**src/rtl/ctrl_pkg.sv**
```systemverilog
// Shared definitions for the pipeline main control: opcodes, ALUOp codes, stage control bundles.
// Latency: none, declarations only.
// Backpressure: not applicable.
package ctrl_pkg;

    localparam logic [6:0] OP_R      = 7'b0110011;
    localparam logic [6:0] OP_IMM    = 7'b0010011;
    localparam logic [6:0] OP_LOAD   = 7'b0000011;
    localparam logic [6:0] OP_STORE  = 7'b0100011;
    localparam logic [6:0] OP_BRANCH = 7'b1100011;
    localparam logic [6:0] OP_JAL    = 7'b1101111;
    localparam logic [6:0] OP_JALR   = 7'b1100111;
    localparam logic [6:0] OP_LUI    = 7'b0110111;

    localparam logic [2:0] ALUOP_ADD  = 3'b000;
    localparam logic [2:0] ALUOP_BR   = 3'b001;
    localparam logic [2:0] ALUOP_R    = 3'b010;
    localparam logic [2:0] ALUOP_I    = 3'b011;
    localparam logic [2:0] ALUOP_LUI  = 3'b100;
    localparam logic [2:0] ALUOP_LINK = 3'b101;

    typedef struct packed {
        logic [2:0] alu_op;
        logic       alu_src;
        logic       branch;
        logic       jump;
    } ex_ctrl_t;

    typedef struct packed {
        logic mem_read;
        logic mem_write;
    } mem_ctrl_t;

    typedef struct packed {
        logic reg_write;
        logic mem_to_reg;
    } wb_ctrl_t;

endpackage

```
**src/rtl/ctrl_decode.sv**
```systemverilog
// Opcode decoder for the instruction in ID: EX/MEM/WB control bundles, illegal flag, rs-use flags.
// Latency: purely combinational.
// Backpressure: none; ports: op in, ex/mem/wb bundles, illegal, uses_rs1, uses_rs2 out.
module ctrl_decode
    import ctrl_pkg::*;
(
    input  logic [6:0] op,
    output ex_ctrl_t   ex,
    output mem_ctrl_t  mem,
    output wb_ctrl_t   wb,
    output logic       illegal,
    output logic       uses_rs1,
    output logic       uses_rs2
);

    always_comb begin
        ex       = '0;
        mem      = '0;
        wb       = '0;
        illegal  = 1'b0;
        uses_rs1 = 1'b1;
        uses_rs2 = 1'b0;
        case (op)
            OP_R: begin
                wb.reg_write = 1'b1;
                ex.alu_op    = ALUOP_R;
                uses_rs2     = 1'b1;
            end
            OP_IMM: begin
                wb.reg_write = 1'b1;
                ex.alu_op    = ALUOP_I;
                ex.alu_src   = 1'b1;
            end
            OP_LOAD: begin
                wb.reg_write  = 1'b1;
                wb.mem_to_reg = 1'b1;
                mem.mem_read  = 1'b1;
                ex.alu_op     = ALUOP_ADD;
                ex.alu_src    = 1'b1;
            end
            OP_STORE: begin
                mem.mem_write = 1'b1;
                ex.alu_op     = ALUOP_ADD;
                ex.alu_src    = 1'b1;
                uses_rs2      = 1'b1;
            end
            OP_BRANCH: begin
                ex.alu_op = ALUOP_BR;
                ex.branch = 1'b1;
                uses_rs2  = 1'b1;
            end
            OP_JAL: begin
                wb.reg_write = 1'b1;
                ex.alu_op    = ALUOP_LINK;
                ex.jump      = 1'b1;
                uses_rs1     = 1'b0;
            end
            OP_JALR: begin
                wb.reg_write = 1'b1;
                ex.alu_op    = ALUOP_LINK;
                ex.alu_src   = 1'b1;
                ex.jump      = 1'b1;
            end
            OP_LUI: begin
                wb.reg_write = 1'b1;
                ex.alu_op    = ALUOP_LUI;
                ex.alu_src   = 1'b1;
                uses_rs1     = 1'b0;
            end
            default: begin
                illegal = 1'b1;
            end
        endcase
    end

endmodule

```
**src/rtl/ctrl_pipe_unit.sv**
```systemverilog
// Main control for a 5-stage RV32I pipe: decode in ID, ID/EX, EX/MEM, MEM/WB control registers,
// load-use bubbles, redirect flush, memory freeze, saturating stall/flush counters.
// Latency: ex_* 1 cycle after ID, mem_* 2, wb_* 3; mem_stall_i freezes every stage register.
module ctrl_pipe_unit
    import ctrl_pkg::*;
#(
    parameter int REG_AW    = 5,
    parameter int ALUOP_W   = 3,
    parameter int CNT_W     = 16,
    parameter int HAZARD_EN = 1
) (
    input  logic              clk_i,
    input  logic              rst_i,
    input  logic [6:0]        op_i,
    input  logic [REG_AW-1:0] rs1_i,
    input  logic [REG_AW-1:0] rs2_i,
    input  logic [REG_AW-1:0] rd_i,
    input  logic              redirect_i,
    input  logic              mem_stall_i,
    output logic [ALUOP_W-1:0] ex_alu_op_o,
    output logic              ex_alu_src_o,
    output logic              ex_branch_o,
    output logic              ex_jump_o,
    output logic [REG_AW-1:0] ex_rd_o,
    output logic              mem_read_o,
    output logic              mem_write_o,
    output logic [REG_AW-1:0] mem_rd_o,
    output logic              wb_reg_write_o,
    output logic              wb_mem_to_reg_o,
    output logic [REG_AW-1:0] wb_rd_o,
    output logic              pc_write_o,
    output logic              ifid_write_o,
    output logic              ifid_flush_o,
    output logic              stall_o,
    output logic              illegal_o,
    output logic [CNT_W-1:0]  stall_cnt_o,
    output logic [CNT_W-1:0]  flush_cnt_o
);

    localparam logic [CNT_W-1:0] CNT_MAX = '1;

    ex_ctrl_t          dec_ex;
    mem_ctrl_t         dec_mem;
    wb_ctrl_t          dec_wb;
    logic              dec_illegal;
    logic              uses_rs1;
    logic              uses_rs2;
    logic [REG_AW-1:0] dec_rd;

    ex_ctrl_t          idex_ex;
    mem_ctrl_t         idex_mem;
    wb_ctrl_t          idex_wb;
    logic [REG_AW-1:0] idex_rd;
    mem_ctrl_t         exmem_mem;
    wb_ctrl_t          exmem_wb;
    logic [REG_AW-1:0] exmem_rd;
    wb_ctrl_t          memwb_wb;
    logic [REG_AW-1:0] memwb_rd;
    logic [CNT_W-1:0]  stall_cnt;
    logic [CNT_W-1:0]  flush_cnt;

    logic load_use;
    logic bubble;
    logic pc_write;
    logic ifid_write;
    logic ifid_flush;
    logic stall;

    ctrl_decode u_decode (
        .op       (op_i),
        .ex       (dec_ex),
        .mem      (dec_mem),
        .wb       (dec_wb),
        .illegal  (dec_illegal),
        .uses_rs1 (uses_rs1),
        .uses_rs2 (uses_rs2)
    );

    // Non-writing instructions carry rd=0 so downstream forwarding never matches them.
    assign dec_rd = dec_wb.reg_write ? rd_i : '0;

    always_comb begin
        load_use = 1'b0;
        if (HAZARD_EN != 0) begin
            load_use = idex_mem.mem_read && (idex_rd != '0) &&
                       ((uses_rs1 && (idex_rd == rs1_i)) ||
                        (uses_rs2 && (idex_rd == rs2_i)));
        end
    end

    // Reset beats freeze beats redirect beats load-use.
    always_comb begin
        pc_write   = 1'b0;
        ifid_write = 1'b0;
        ifid_flush = 1'b0;
        stall      = 1'b0;
        bubble     = 1'b0;
        if (!rst_i) begin
            bubble = 1'b1;
        end else if (mem_stall_i) begin
            bubble = 1'b0;
        end else if (redirect_i) begin
            bubble     = 1'b1;
            ifid_flush = 1'b1;
            pc_write   = 1'b1;
            ifid_write = 1'b1;
        end else if (load_use) begin
            bubble = 1'b1;
            stall  = 1'b1;
        end else begin
            pc_write   = 1'b1;
            ifid_write = 1'b1;
        end
    end

    always_ff @(posedge clk_i) begin
        if (!rst_i) begin
            idex_ex   <= '0;
            idex_mem  <= '0;
            idex_wb   <= '0;
            idex_rd   <= '0;
            exmem_mem <= '0;
            exmem_wb  <= '0;
            exmem_rd  <= '0;
            memwb_wb  <= '0;
            memwb_rd  <= '0;
            stall_cnt <= '0;
            flush_cnt <= '0;
        end else if (!mem_stall_i) begin
            if (bubble) begin
                idex_ex  <= '0;
                idex_mem <= '0;
                idex_wb  <= '0;
                idex_rd  <= '0;
            end else begin
                idex_ex  <= dec_ex;
                idex_mem <= dec_mem;
                idex_wb  <= dec_wb;
                idex_rd  <= dec_rd;
            end
            exmem_mem <= idex_mem;
            exmem_wb  <= idex_wb;
            exmem_rd  <= idex_rd;
            memwb_wb  <= exmem_wb;
            memwb_rd  <= exmem_rd;
            if (ifid_flush && (flush_cnt != CNT_MAX)) begin
                flush_cnt <= flush_cnt + CNT_W'(1);
            end
            if (stall && (stall_cnt != CNT_MAX)) begin
                stall_cnt <= stall_cnt + CNT_W'(1);
            end
        end
    end

    assign ex_alu_op_o     = ALUOP_W'(idex_ex.alu_op);
    assign ex_alu_src_o    = idex_ex.alu_src;
    assign ex_branch_o     = idex_ex.branch;
    assign ex_jump_o       = idex_ex.jump;
    assign ex_rd_o         = idex_rd;
    assign mem_read_o      = exmem_mem.mem_read;
    assign mem_write_o     = exmem_mem.mem_write;
    assign mem_rd_o        = exmem_rd;
    assign wb_reg_write_o  = memwb_wb.reg_write;
    assign wb_mem_to_reg_o = memwb_wb.mem_to_reg;
    assign wb_rd_o         = memwb_rd;
    assign pc_write_o      = pc_write;
    assign ifid_write_o    = ifid_write;
    assign ifid_flush_o    = ifid_flush;
    assign stall_o         = stall;
    assign illegal_o       = dec_illegal;
    assign stall_cnt_o     = stall_cnt;
    assign flush_cnt_o     = flush_cnt;

endmodule

```
**config.mk**
```make
export PLATFORM = ihp-sg13g2
export DESIGN_NAME = ctrl_pipe_unit
export DESIGN_NICKNAME = d
export VERILOG_FILES = /design/src/rtl/ctrl_pkg.sv /design/src/rtl/ctrl_decode.sv /design/src/rtl/ctrl_pipe_unit.sv
export SDC_FILE = /design/constraint.sdc
export NUM_CORES = 1
export LEC_CHECK = 0
export BUFFER_PORTS_ARGS = -buffer_cell sg13g2_buf_2
export CAP_MARGIN = 20
export CORE_MARGIN = 24
export CORE_UTILIZATION = 49
export CTS_CLUSTER_SIZE = 8
export DETAILED_ROUTE_END_ITERATION = 7
export PLACE_DENSITY = 0.89
export SLEW_MARGIN = 20
export SYNTH_ARGS = -nofsm -noshare
export SYNTH_HDL_FRONTEND = slang
export SYNTH_SLANG_ARGS = --single-unit
```
**constraint.sdc**
```tcl
create_clock -name clk_i -period 1.57 [get_ports clk_i]
set_clock_uncertainty 0.2 [all_clocks]
set_input_delay 0.2355 -clock clk_i [delete_from_list [all_inputs] [get_ports clk_i]]
set_output_delay 0.2355 -clock clk_i [all_outputs]
set_load 0.02 [all_outputs]
```
==> impl_metrics.json, run 1 <==
{
  "nets": 600,
  "post_dp_cell_area_um2": 7300,
  "grt_pass1_vias": 3166,
  "grt_max_degree": 17,
  "relSlewSlack_pct": 87.4,
  "core-area_um2": 11500,
  "max_freq_mhz": 522,
  "synth_largest_area_cell": "dfrbpq_1",
  "dp_hpwl_um": 10300,
  "post-route-min-period_ns": 1.92,
  "hold_path_startpoint": "op_i[5]",
  "final_antenna_net_count": 0,
  "period_share_pct": 122,
  "crit_buf_inv": 4,
  "fin_ws_ns": -0.346,
  "crit_start": "ex_rd_o[1]",
  "die_area_um2": 24700,
  "drc": 0,
  "critPathKind": "flop to primary output",
  "crit_arrival_ns": 1.48,
  "crit_end": "stall_o",
  "drv_slew": 0,
  "synthTopCellsByArea": "dfrbpq_1 (51%), nand2_1 (5.9%), a21oi_1 (4.2%)",
  "synth_top_cell_area_share_pct": 51.3,
  "cp.depth": 8,
  "worstMarginPinSlew_ns": 0.315,
  "max-cap-violations": 0,
  "grt_pass1_wl_um": 20900,
  "n_antenna_cell": 0,
  "wl_per_cell_um": 23.7,
  "via_per_inst": 5.58,
  "violations": "max-fanout violations, negative setup slack",
  "startpoint_type": "flop",
  "place.gp.congestion": 0.570,
  "ys_seq_area_share_pct": 51.3,
  "io_buffers": 87,
  "wl_um": 13900,
  "clock_latency_ns": 0.34,
  "r2r-end": "stall_cnt_o[4]",
  "critPathTopFamily": "simple AND/OR/NAND/NOR gates",
  "power_leakage_nw": 266,
  "cpMaxStageDelayCell": "dfrbpq_2",
  "path_cells": "buf_1 -> or4_1 -> o21ai_1 -> or2_1 -> a21o_1 -> inv_2 -> buf_8 -> buf_8",
  "hold_ws_ns": 0.0532,
  "die_h_um": 157,
  "nWellTaps": 0,
  "place_inst": 537,
  "std_cell_rows": 28,
  "io_pins": 88,
  "instances_no_fill": 587,
  "synth_comb_area_leader": "simple AND/OR/NAND/NOR gates",
  "syn_inst": 357,
  "ff2ff_setup_slack_ns": -0.19,
  "rsz0062_at_grt": "yes",
  "cts-root-buf": "buf_4",
  "worstPathRequired_ns": 1.13,
  "dieWidth_um": 157,
  "start_util_pct": 50.5,
  "critPathCaptureType": "primary output",
  "drive_above_1_share_pct": 23.0,
  "cts_max_path_buffers": 2,
  "synth_seq_cells": 61,
  "clkSinkCount": 61,
  "nFillCells": 521,
  "avgSynthCellArea_um2": 16.3,
  "design_area_um2": 8130,
  "crit_path_max_incr_delay_ns": 0.22,
  "setup_viol": 21,
  "reg2reg_from": "ex_rd_o[4]",
  "finalPower_w": 0.00360,
  "clk_pin_slew_worst_paths_ns": 0.03,
  "drt-pass1-iter-count": 4,
  "critPathMostFrequentCell": "buf_8",
  "syn_to_final_growth_pct": 39.6,
  "synth_warnings": 1,
  "syn-cell-area_um2": 5820,
  "cts.htree.levels": 4,
  "synth_cell_types": 32,
  "hold_viol": 0,
  "first_iter_violations": 195,
  "grtUsageTotal_pct": 7.68,
  "synth-compound-area-share_pct": 9.72,
  "setup_tns_ns": -2.26,
  "cts_tree": "done",
  "synth_xor_area_share_pct": 4.99,
  "cts_buffers": 17,
  "power.density_nw_per_um2": 442,
  "status": "finished, violations left",
  "antenna_found_initial": 0,
  "via_count": 3278,
  "hold_class": "input port to flop",
  "reg2reg_depth": 8,
  "final_cell_mix": "buf_2 (90), buf_1 (61), tiehi (61)",
  "drv_fanout": 1,
  "overflow": 0,
  "final_common_cell": "buf_2",
  "synth_mux_area_share_pct": 1.87,
  "synthSimpleGateAreaFrac_pct": 27.7,
  "peakVddDrop_v": 0.0124,
  "worst-path-max-fanout": 8
}
## area by class of cell
cell class	count	area, um2	area share (%)
sequential	61	3000	36.9
multi-input combinational	261	2630	32.3
timing repair buffer	154	1470	18.1
clock buffer	29	479	5.89
tie	61	443	5.45
inverter	18	99.8	1.23
clock inverter	3	16.3	0.201
## worst min-delay path by stage
stage,to,cells past startpoint
final,idex_mem[1],4
after global routing,wb_rd_o[3],4
after CTS,idex_mem[1],4
after detailed placement,ex_alu_op_o[1],2
after global placement,ex_alu_op_o[0],2
after floorplan,idex_mem[0],2
## worst reg2reg max path, delay by kind of cell (launching register included)
family	cells	stage delay (ns)
AOI/OAI and AO/OA	1	0.15
xor gates and xnor gates	1	0.11
buffers and inverters	2	0.26
DFF	1	0.22
muxes	1	0.17
and+or+nand+nor	3	0.52
## cell families after synthesis
kind of cell,after synthesis
compound gates,57
xor+xnor,20
buf+inv,34
flops,61
mux,6
other cells,1
simple gates,178
## metrics by stage
step	setup WS [ns]	utilization [%]
6_report	-0.346	70.5
5_1_grt	-0.427	70.5
4_1_cts	-0.288	69.7
3_5_place_dp	-0.138	63.3
3_3_place_gp	-0.0925	63.3
2_1_floorplan	0.00857	-
## layer usage
layer / routed length [um] / GRT usage (%) / vias to the layer above
Metal1: - / - / 1664
Metal2: 7500 / 19.6 / 1516
Metal3: 6030 / 12.0 / 96
Metal4: 358 / 0.0187 / 2
Metal5: 10 / 0 / -
## cell usage after synthesis (all sizes together)
library cell,instances
a21oi,27
nor3,10
and4,5
and2,15
nand2b,18
nor2,24
a221oi,3
nand3,20
or2,5
or4,2
xor2,9
nor2b,3
a21o,9
o21ai,18
nand3b,2
nand2,48
nand4,13
xnor2,11
mux2,6
buf,16
inv,18
tiehi,1
and3,3
nor4,10
dfrbpq,61
## where the power goes
group	internal, W	switching, W
registers	0.00211	0.00000285
logic	0.0000666	0.0000881
clock network	0.000858	0.000474
## sequential cells by signal, summed over array words and instances (netlist names), 2 cells and up
signal,flops
ex_alu_op_o,3
idex_mem,2
wb_rd_o,5
ex_rd_o,5
flush_cnt_o,16
mem_rd_o,5
stall_cnt_o,16
## what timing repair did
item,CTS,global route
setup buffers,5,7
setup endpoints to repair,17,32
resized for setup,8,12
gates cloned,0,0
hold buffers,8,0
pin swaps,9,15
hold endpoints to repair,8,0
Note: power is estimated with default switching activity, not from simulation.
==> run 2, diff against run 1 <==
Settings changed: CORE_UTILIZATION 49 to 40, PLACE_DENSITY 0.89 to 0.77.
==> run 2 against run 1 <==
  * The run still ends with max-fanout violations, negative setup slack unresolved
  * Sequential power about the same
  * Critical path type unchanged
  * Die area is 15% higher
  * First-iteration DRC count shrank 18%
  * Flip-flop and latch count is the same
==> impl_metrics.json, run 2 (same netlist as run 1, synthesis figures left out) <==
{
  "status": "finished, violations left",
  "violations": "max-fanout violations, negative setup slack",
  "drive_above_1_share_pct": 24.1,
  "post-route-min-period_ns": 1.83,
  "cts-root-buf": "buf_4",
  "setup_viol": 18,
  "peakVddDrop_v": 0.00736,
  "worstPathRequired_ns": 1.13,
  "drv_slew": 0,
  "post_dp_cell_area_um2": 7370,
  "relSlewSlack_pct": 88.0,
  "nFillCells": 761,
  "cts_max_path_buffers": 2,
  "io_pins": 88,
  "crit_path_max_incr_delay_ns": 0.20,
  "hold_class": "input port to flop",
  "period_share_pct": 117,
  "dieWidth_um": 169,
  "clkSinkCount": 61,
  "grt_pass1_vias": 3208,
  "power_leakage_nw": 412,
  "die_h_um": 169,
  "final_common_cell": "buf_2",
  "std_cell_rows": 31,
  "max_freq_mhz": 546,
  "via_per_inst": 5.23,
  "design_area_um2": 8300,
  "wl_per_cell_um": 22.7,
  "overflow": 0,
  "rsz0062_at_grt": "yes",
  "clock_latency_ns": 0.33,
  "critPathKind": "flop to primary output",
  "n_antenna_cell": 0,
  "final_antenna_net_count": 0,
  "max-cap-violations": 0,
  "grt_max_degree": 17,
  "cts_buffers": 17,
  "io_buffers": 87,
  "critPathTopFamily": "simple AND/OR/NAND/NOR gates",
  "start_util_pct": 41.2,
  "startpoint_type": "flop",
  "holdPathStages": 4,
  "clk_pin_slew_worst_paths_ns": 0.03,
  "die_area_um2": 28400,
  "core-area_um2": 14100,
  "path_cells": "xor2_1 -> nor4_2 -> nand4_1 -> buf_2 -> a21oi_2 -> nand2_1 -> and2_2 -> buf_8",
  "nWellTaps": 0,
  "finalPower_w": 0.00357,
  "worstMarginPinSlew_ns": 0.301,
  "antenna_found_initial": 0,
  "area.sequential_um2": 3000,
  "wl_um": 13600,
  "multi_input_area_um2": 2640,
  "syn_to_final_growth_pct": 42.6,
  "cts.htree.levels": 4,
  "worst-path-max-fanout": 4,
  "fin_ws_ns": -0.263,
  "final_cell_mix": "buf_2 (95), buf_1 (68), tiehi (61)",
  "grt_pass1_wl_um": 21000,
  "dp_hpwl_um": 10500,
  "reg2reg_depth": 12,
  "first_iter_violations": 159,
  "grtUsageTotal_pct": 6.50,
  "place.gp.congestion": 0.572,
  "power.density_nw_per_um2": 431,
  "drt-pass1-iter-count": 4,
  "nets": 616,
  "cp.depth": 8,
  "crit_arrival_ns": 1.40,
  "critPathCaptureType": "primary output",
  "crit_buf_inv": 2,
  "hold_viol": 0,
  "via_count": 3151,
  "cts_tree": "done",
  "drv_fanout": 1,
  "drc": 0,
  "cpMaxStageDelayCell": "dfrbpq_2"
}
-- run 2: worst paths after layout --
check              startpoint        endpoint  slack [ns]
hold reg to reg   idex_mem[0]     idex_mem[0]        0.09
setup reg to reg   ex_rd_o[2]  stall_cnt_o[8]       -0.23
setup / recovery   ex_rd_o[2]    ifid_write_o       -0.26
hold / removal    mem_stall_i      ex_rd_o[4]        0.01
-- run 2: what timing repair did --
action,4_1_cts,5_1_grt
setup buffers,16,6
pin swaps,13,18
hold buffers,8,0
endpoints found under the hold margin,7,0
gates resized for setup,13,16
setup endpoints to repair,16,34
-- run 2: worst reg2reg max path, delay by kind of cell (launching register included) --
kind                      cells  stage delay, ns
and+or+nand+nor               3            0.39
buffers and inverters         6            0.47
xor gates and xnor gates      1            0.11
AOI/OAI and AO/OA             2            0.28
DFF                           1            0.20
-- run 2: per-layer routing --
layer	wire length (um)	vias up	global-route usage, %
Metal1	-	1699	-
Metal2	7380	1387	16.6
Metal3	5970	65	10.1
Metal4	289	0	0
Metal5	0	-	0
-- run 2: where the power goes --
part | switching (W) | internal (W)
Sequential | 0.00000296 | 0.00211
Combinational | 0.0000869 | 0.0000673
Clock | 0.000460 | 0.000850
-- run 2: layout make-up --
class	count	area share, %
clock buffers	28	5.68
clock inverters	3	0.197
inverters	18	1.20
multi-input cells	261	31.8
flip-flops and latches	61	36.1
tie cells	61	5.33
repair buffers	170	19.7
-- run 2: through the flow --
stage                     hold slack (ns)  util [%]  setup TNS, ns  std cells  setup slack [ns]
final                              0.0136      58.8          -2.63        602            -0.263
after global routing              0.00384      58.8          -4.74        602            -0.376
after CTS                         0.00873      57.8          -2.32        597            -0.277
after detailed placement           0.0780      52.2          -2.30        547            -0.156
after global placement             0.0751      52.2          -2.13        547            -0.155
after floorplan                    0.0626         -              0        417           0.00857
==> run 3, diff against run 2 <==
Settings changed: CORE_UTILIZATION 40 to 35, PLACE_DENSITY 0.77 to 0.7.
==> run 3 against run 2 <==
  * Critical path type unchanged
  * Worst hold slack gained 0.046 ns
  * Critical endpoint is now stall_o
  * Sequential share of layout area about the same
  * Flip-flop and latch count stayed put
  * The run still ends with max-fanout violations, negative setup slack unresolved
  * Global-route usage is 0.36 points lower
  * Final cell count up 0.17%
  * Fmax decreased by 0.51%
  * Combinational power rose by 4%
  * First-iteration DRC count down 11%
  * Sequential power hardly changed
  * Via count fell by 0.57%
  * Die area up 10%
==> impl_metrics.json, run 3 (same netlist as run 1, synthesis figures left out) <==
{
  "hold_ws_ns": 0.0595,
  "final_cell_mix": "buf_2 (95), buf_1 (68), tiehi (61)",
  "place.gp.congestion": 0.562,
  "die_area_um2": 31300,
  "via_count": 3133,
  "nFillCells": 943,
  "area.sequential_um2": 3000,
  "dp_hpwl_um": 10800,
  "nWellTaps": 0,
  "max_freq_mhz": 543,
  "final_common_cell": "buf_2",
  "startpoint_type": "flop",
  "antenna_found_initial": 0,
  "wl_metal4_um": 267,
  "overflow": 0,
  "wl_um": 14000,
  "first_iter_violations": 142,
  "via_per_inst": 5.20,
  "drv_fanout": 1,
  "hold_class": "input port to flop",
  "fin_ws_ns": -0.272,
  "worst-path-max-fanout": 4,
  "critPathMostFrequentCell": "buf_8",
  "period_share_pct": 117,
  "n_antenna_cell": 0,
  "worstPathRequired_ns": 1.13,
  "grt_pass1_vias": 3188,
  "peakVddDrop_v": 0.0171,
  "status": "finished, violations left",
  "grtUsageTotal_pct": 6.15,
  "relSlewSlack_pct": 88.2,
  "start_util_pct": 36.3,
  "hold_viol": 0,
  "core-area_um2": 16000,
  "finalPower_w": 0.00360,
  "post-route-min-period_ns": 1.84,
  "drive_above_1_share_pct": 23.5,
  "cts.htree.levels": 4,
  "drc": 0,
  "path_cells": "buf_8 -> or4_1 -> o21ai_1 -> or2_1 -> a21o_1 -> inv_2 -> buf_8 -> buf_8",
  "metal3_length_um": 5940,
  "critPathCaptureType": "primary output",
  "die_h_um": 177,
  "grt_max_degree": 17,
  "critPathKind": "flop to primary output",
  "max-cap-violations": 0,
  "wl_metal2_um": 7750,
  "cpMaxStageDelayCell": "dfrbpq_2",
  "clk_pin_slew_worst_paths_ns": 0.03,
  "power.density_nw_per_um2": 432,
  "hold_path_startpoint": "rst_i",
  "io_pins": 88,
  "multi_input_area_um2": 2630,
  "clkSinkCount": 61,
  "critPathTopFamily": "simple AND/OR/NAND/NOR gates",
  "power_leakage_nw": 527,
  "final_antenna_net_count": 0,
  "cts_tree": "done",
  "io_buffers": 87,
  "std_cell_rows": 33,
  "cts_buffers": 17,
  "reg2reg_from": "ex_rd_o[3]",
  "pre_cts_slack_ns": -0.123,
  "crit_start": "ex_rd_o[4]",
  "crit_arrival_ns": 1.41,
  "dieWidth_um": 177,
  "cts-root-buf": "buf_4",
  "nets": 616,
  "drt-pass1-iter-count": 4,
  "crit_buf_inv": 4,
  "rsz0062_at_grt": "yes",
  "violations": "max-fanout violations, negative setup slack",
  "cts_max_path_buffers": 2,
  "worstMarginPinSlew_ns": 0.296,
  "syn_to_final_growth_pct": 42.8,
  "grt_pass1_wl_um": 21500,
  "setup_tns_ns": -2.25,
  "crit_path_max_incr_delay_ns": 0.22,
  "wl_per_cell_um": 23.1,
  "clock_latency_ns": 0.33,
  "setup_viol": 18,
  "drv_slew": 0
}
[run 3: cell count changes in the layout (fill, tap and decap cells not counted), sizes merged]
cell         before  now
buf             190  189
dlygate4sd3       8   10
[run 3: worst min-delay path, delay by kind of cell]
family | cells | cell delay (ns)
AOI/OAI and AO/OA | 1 | 0.04
buffers and inverters | 2 | 0.20
and+or+nand+nor | 1 | 0.08
[run 3: per-stage QoR]
step                      utilization (%)  cells  area, um2
after global routing                 51.8    603       8310
final                                51.8    603       8310
after global placement               46.0    548       7380
after CTS                            50.8    595       8150
after floorplan                         -    417       6270
after detailed placement             46.0    548       7380
[run 3: worst paths after layout]
check	cells after the start	to	slack, ns
worst max-delay path	8	stall_o	-0.27
worst min-delay path	4	ex_rd_o[4]	0.06
worst max register to register	11	stall_cnt_o[11]	-0.22
worst min register to register	2	ex_alu_op_o[1]	0.10
[run 3: repair_timing]
item	CTS	global route
pin swaps	11	22
setup buffers	6	11
endpoints found under the hold margin	8	0
endpoints found under the setup margin	11	32
resized for setup	9	17
hold buffers	10	0
[run 3: cell type report]
| class | instances | area share, % |
|---|---|---|
| clock buffer | 29 | 5.76 |
| clock inverter | 3 | 0.196 |
| inverter | 18 | 1.20 |
| multi-input combinational | 261 | 31.7 |
| sequential | 61 | 36.1 |
| tie | 61 | 5.33 |
| timing repair buffer | 170 | 19.8 |
[run 3: routing by layer]
| layer | vias to the layer above | share of wire (%) | track usage, % |
|---|---|---|---|
| Metal5 | - | 0 | 0 |
| Metal4 | 0 | 1.9 | 0.0723 |
| Metal3 | 53 | 43 | 9.28 |
| Metal2 | 1383 | 56 | 16.0 |
| Metal1 | 1697 | - | - |
[run 3: where the power goes]
group	switching [W]	internal [W]
Combinational	0.0000878	0.0000722
Sequential	0.00000280	0.00211
Clock	0.000467	0.000858
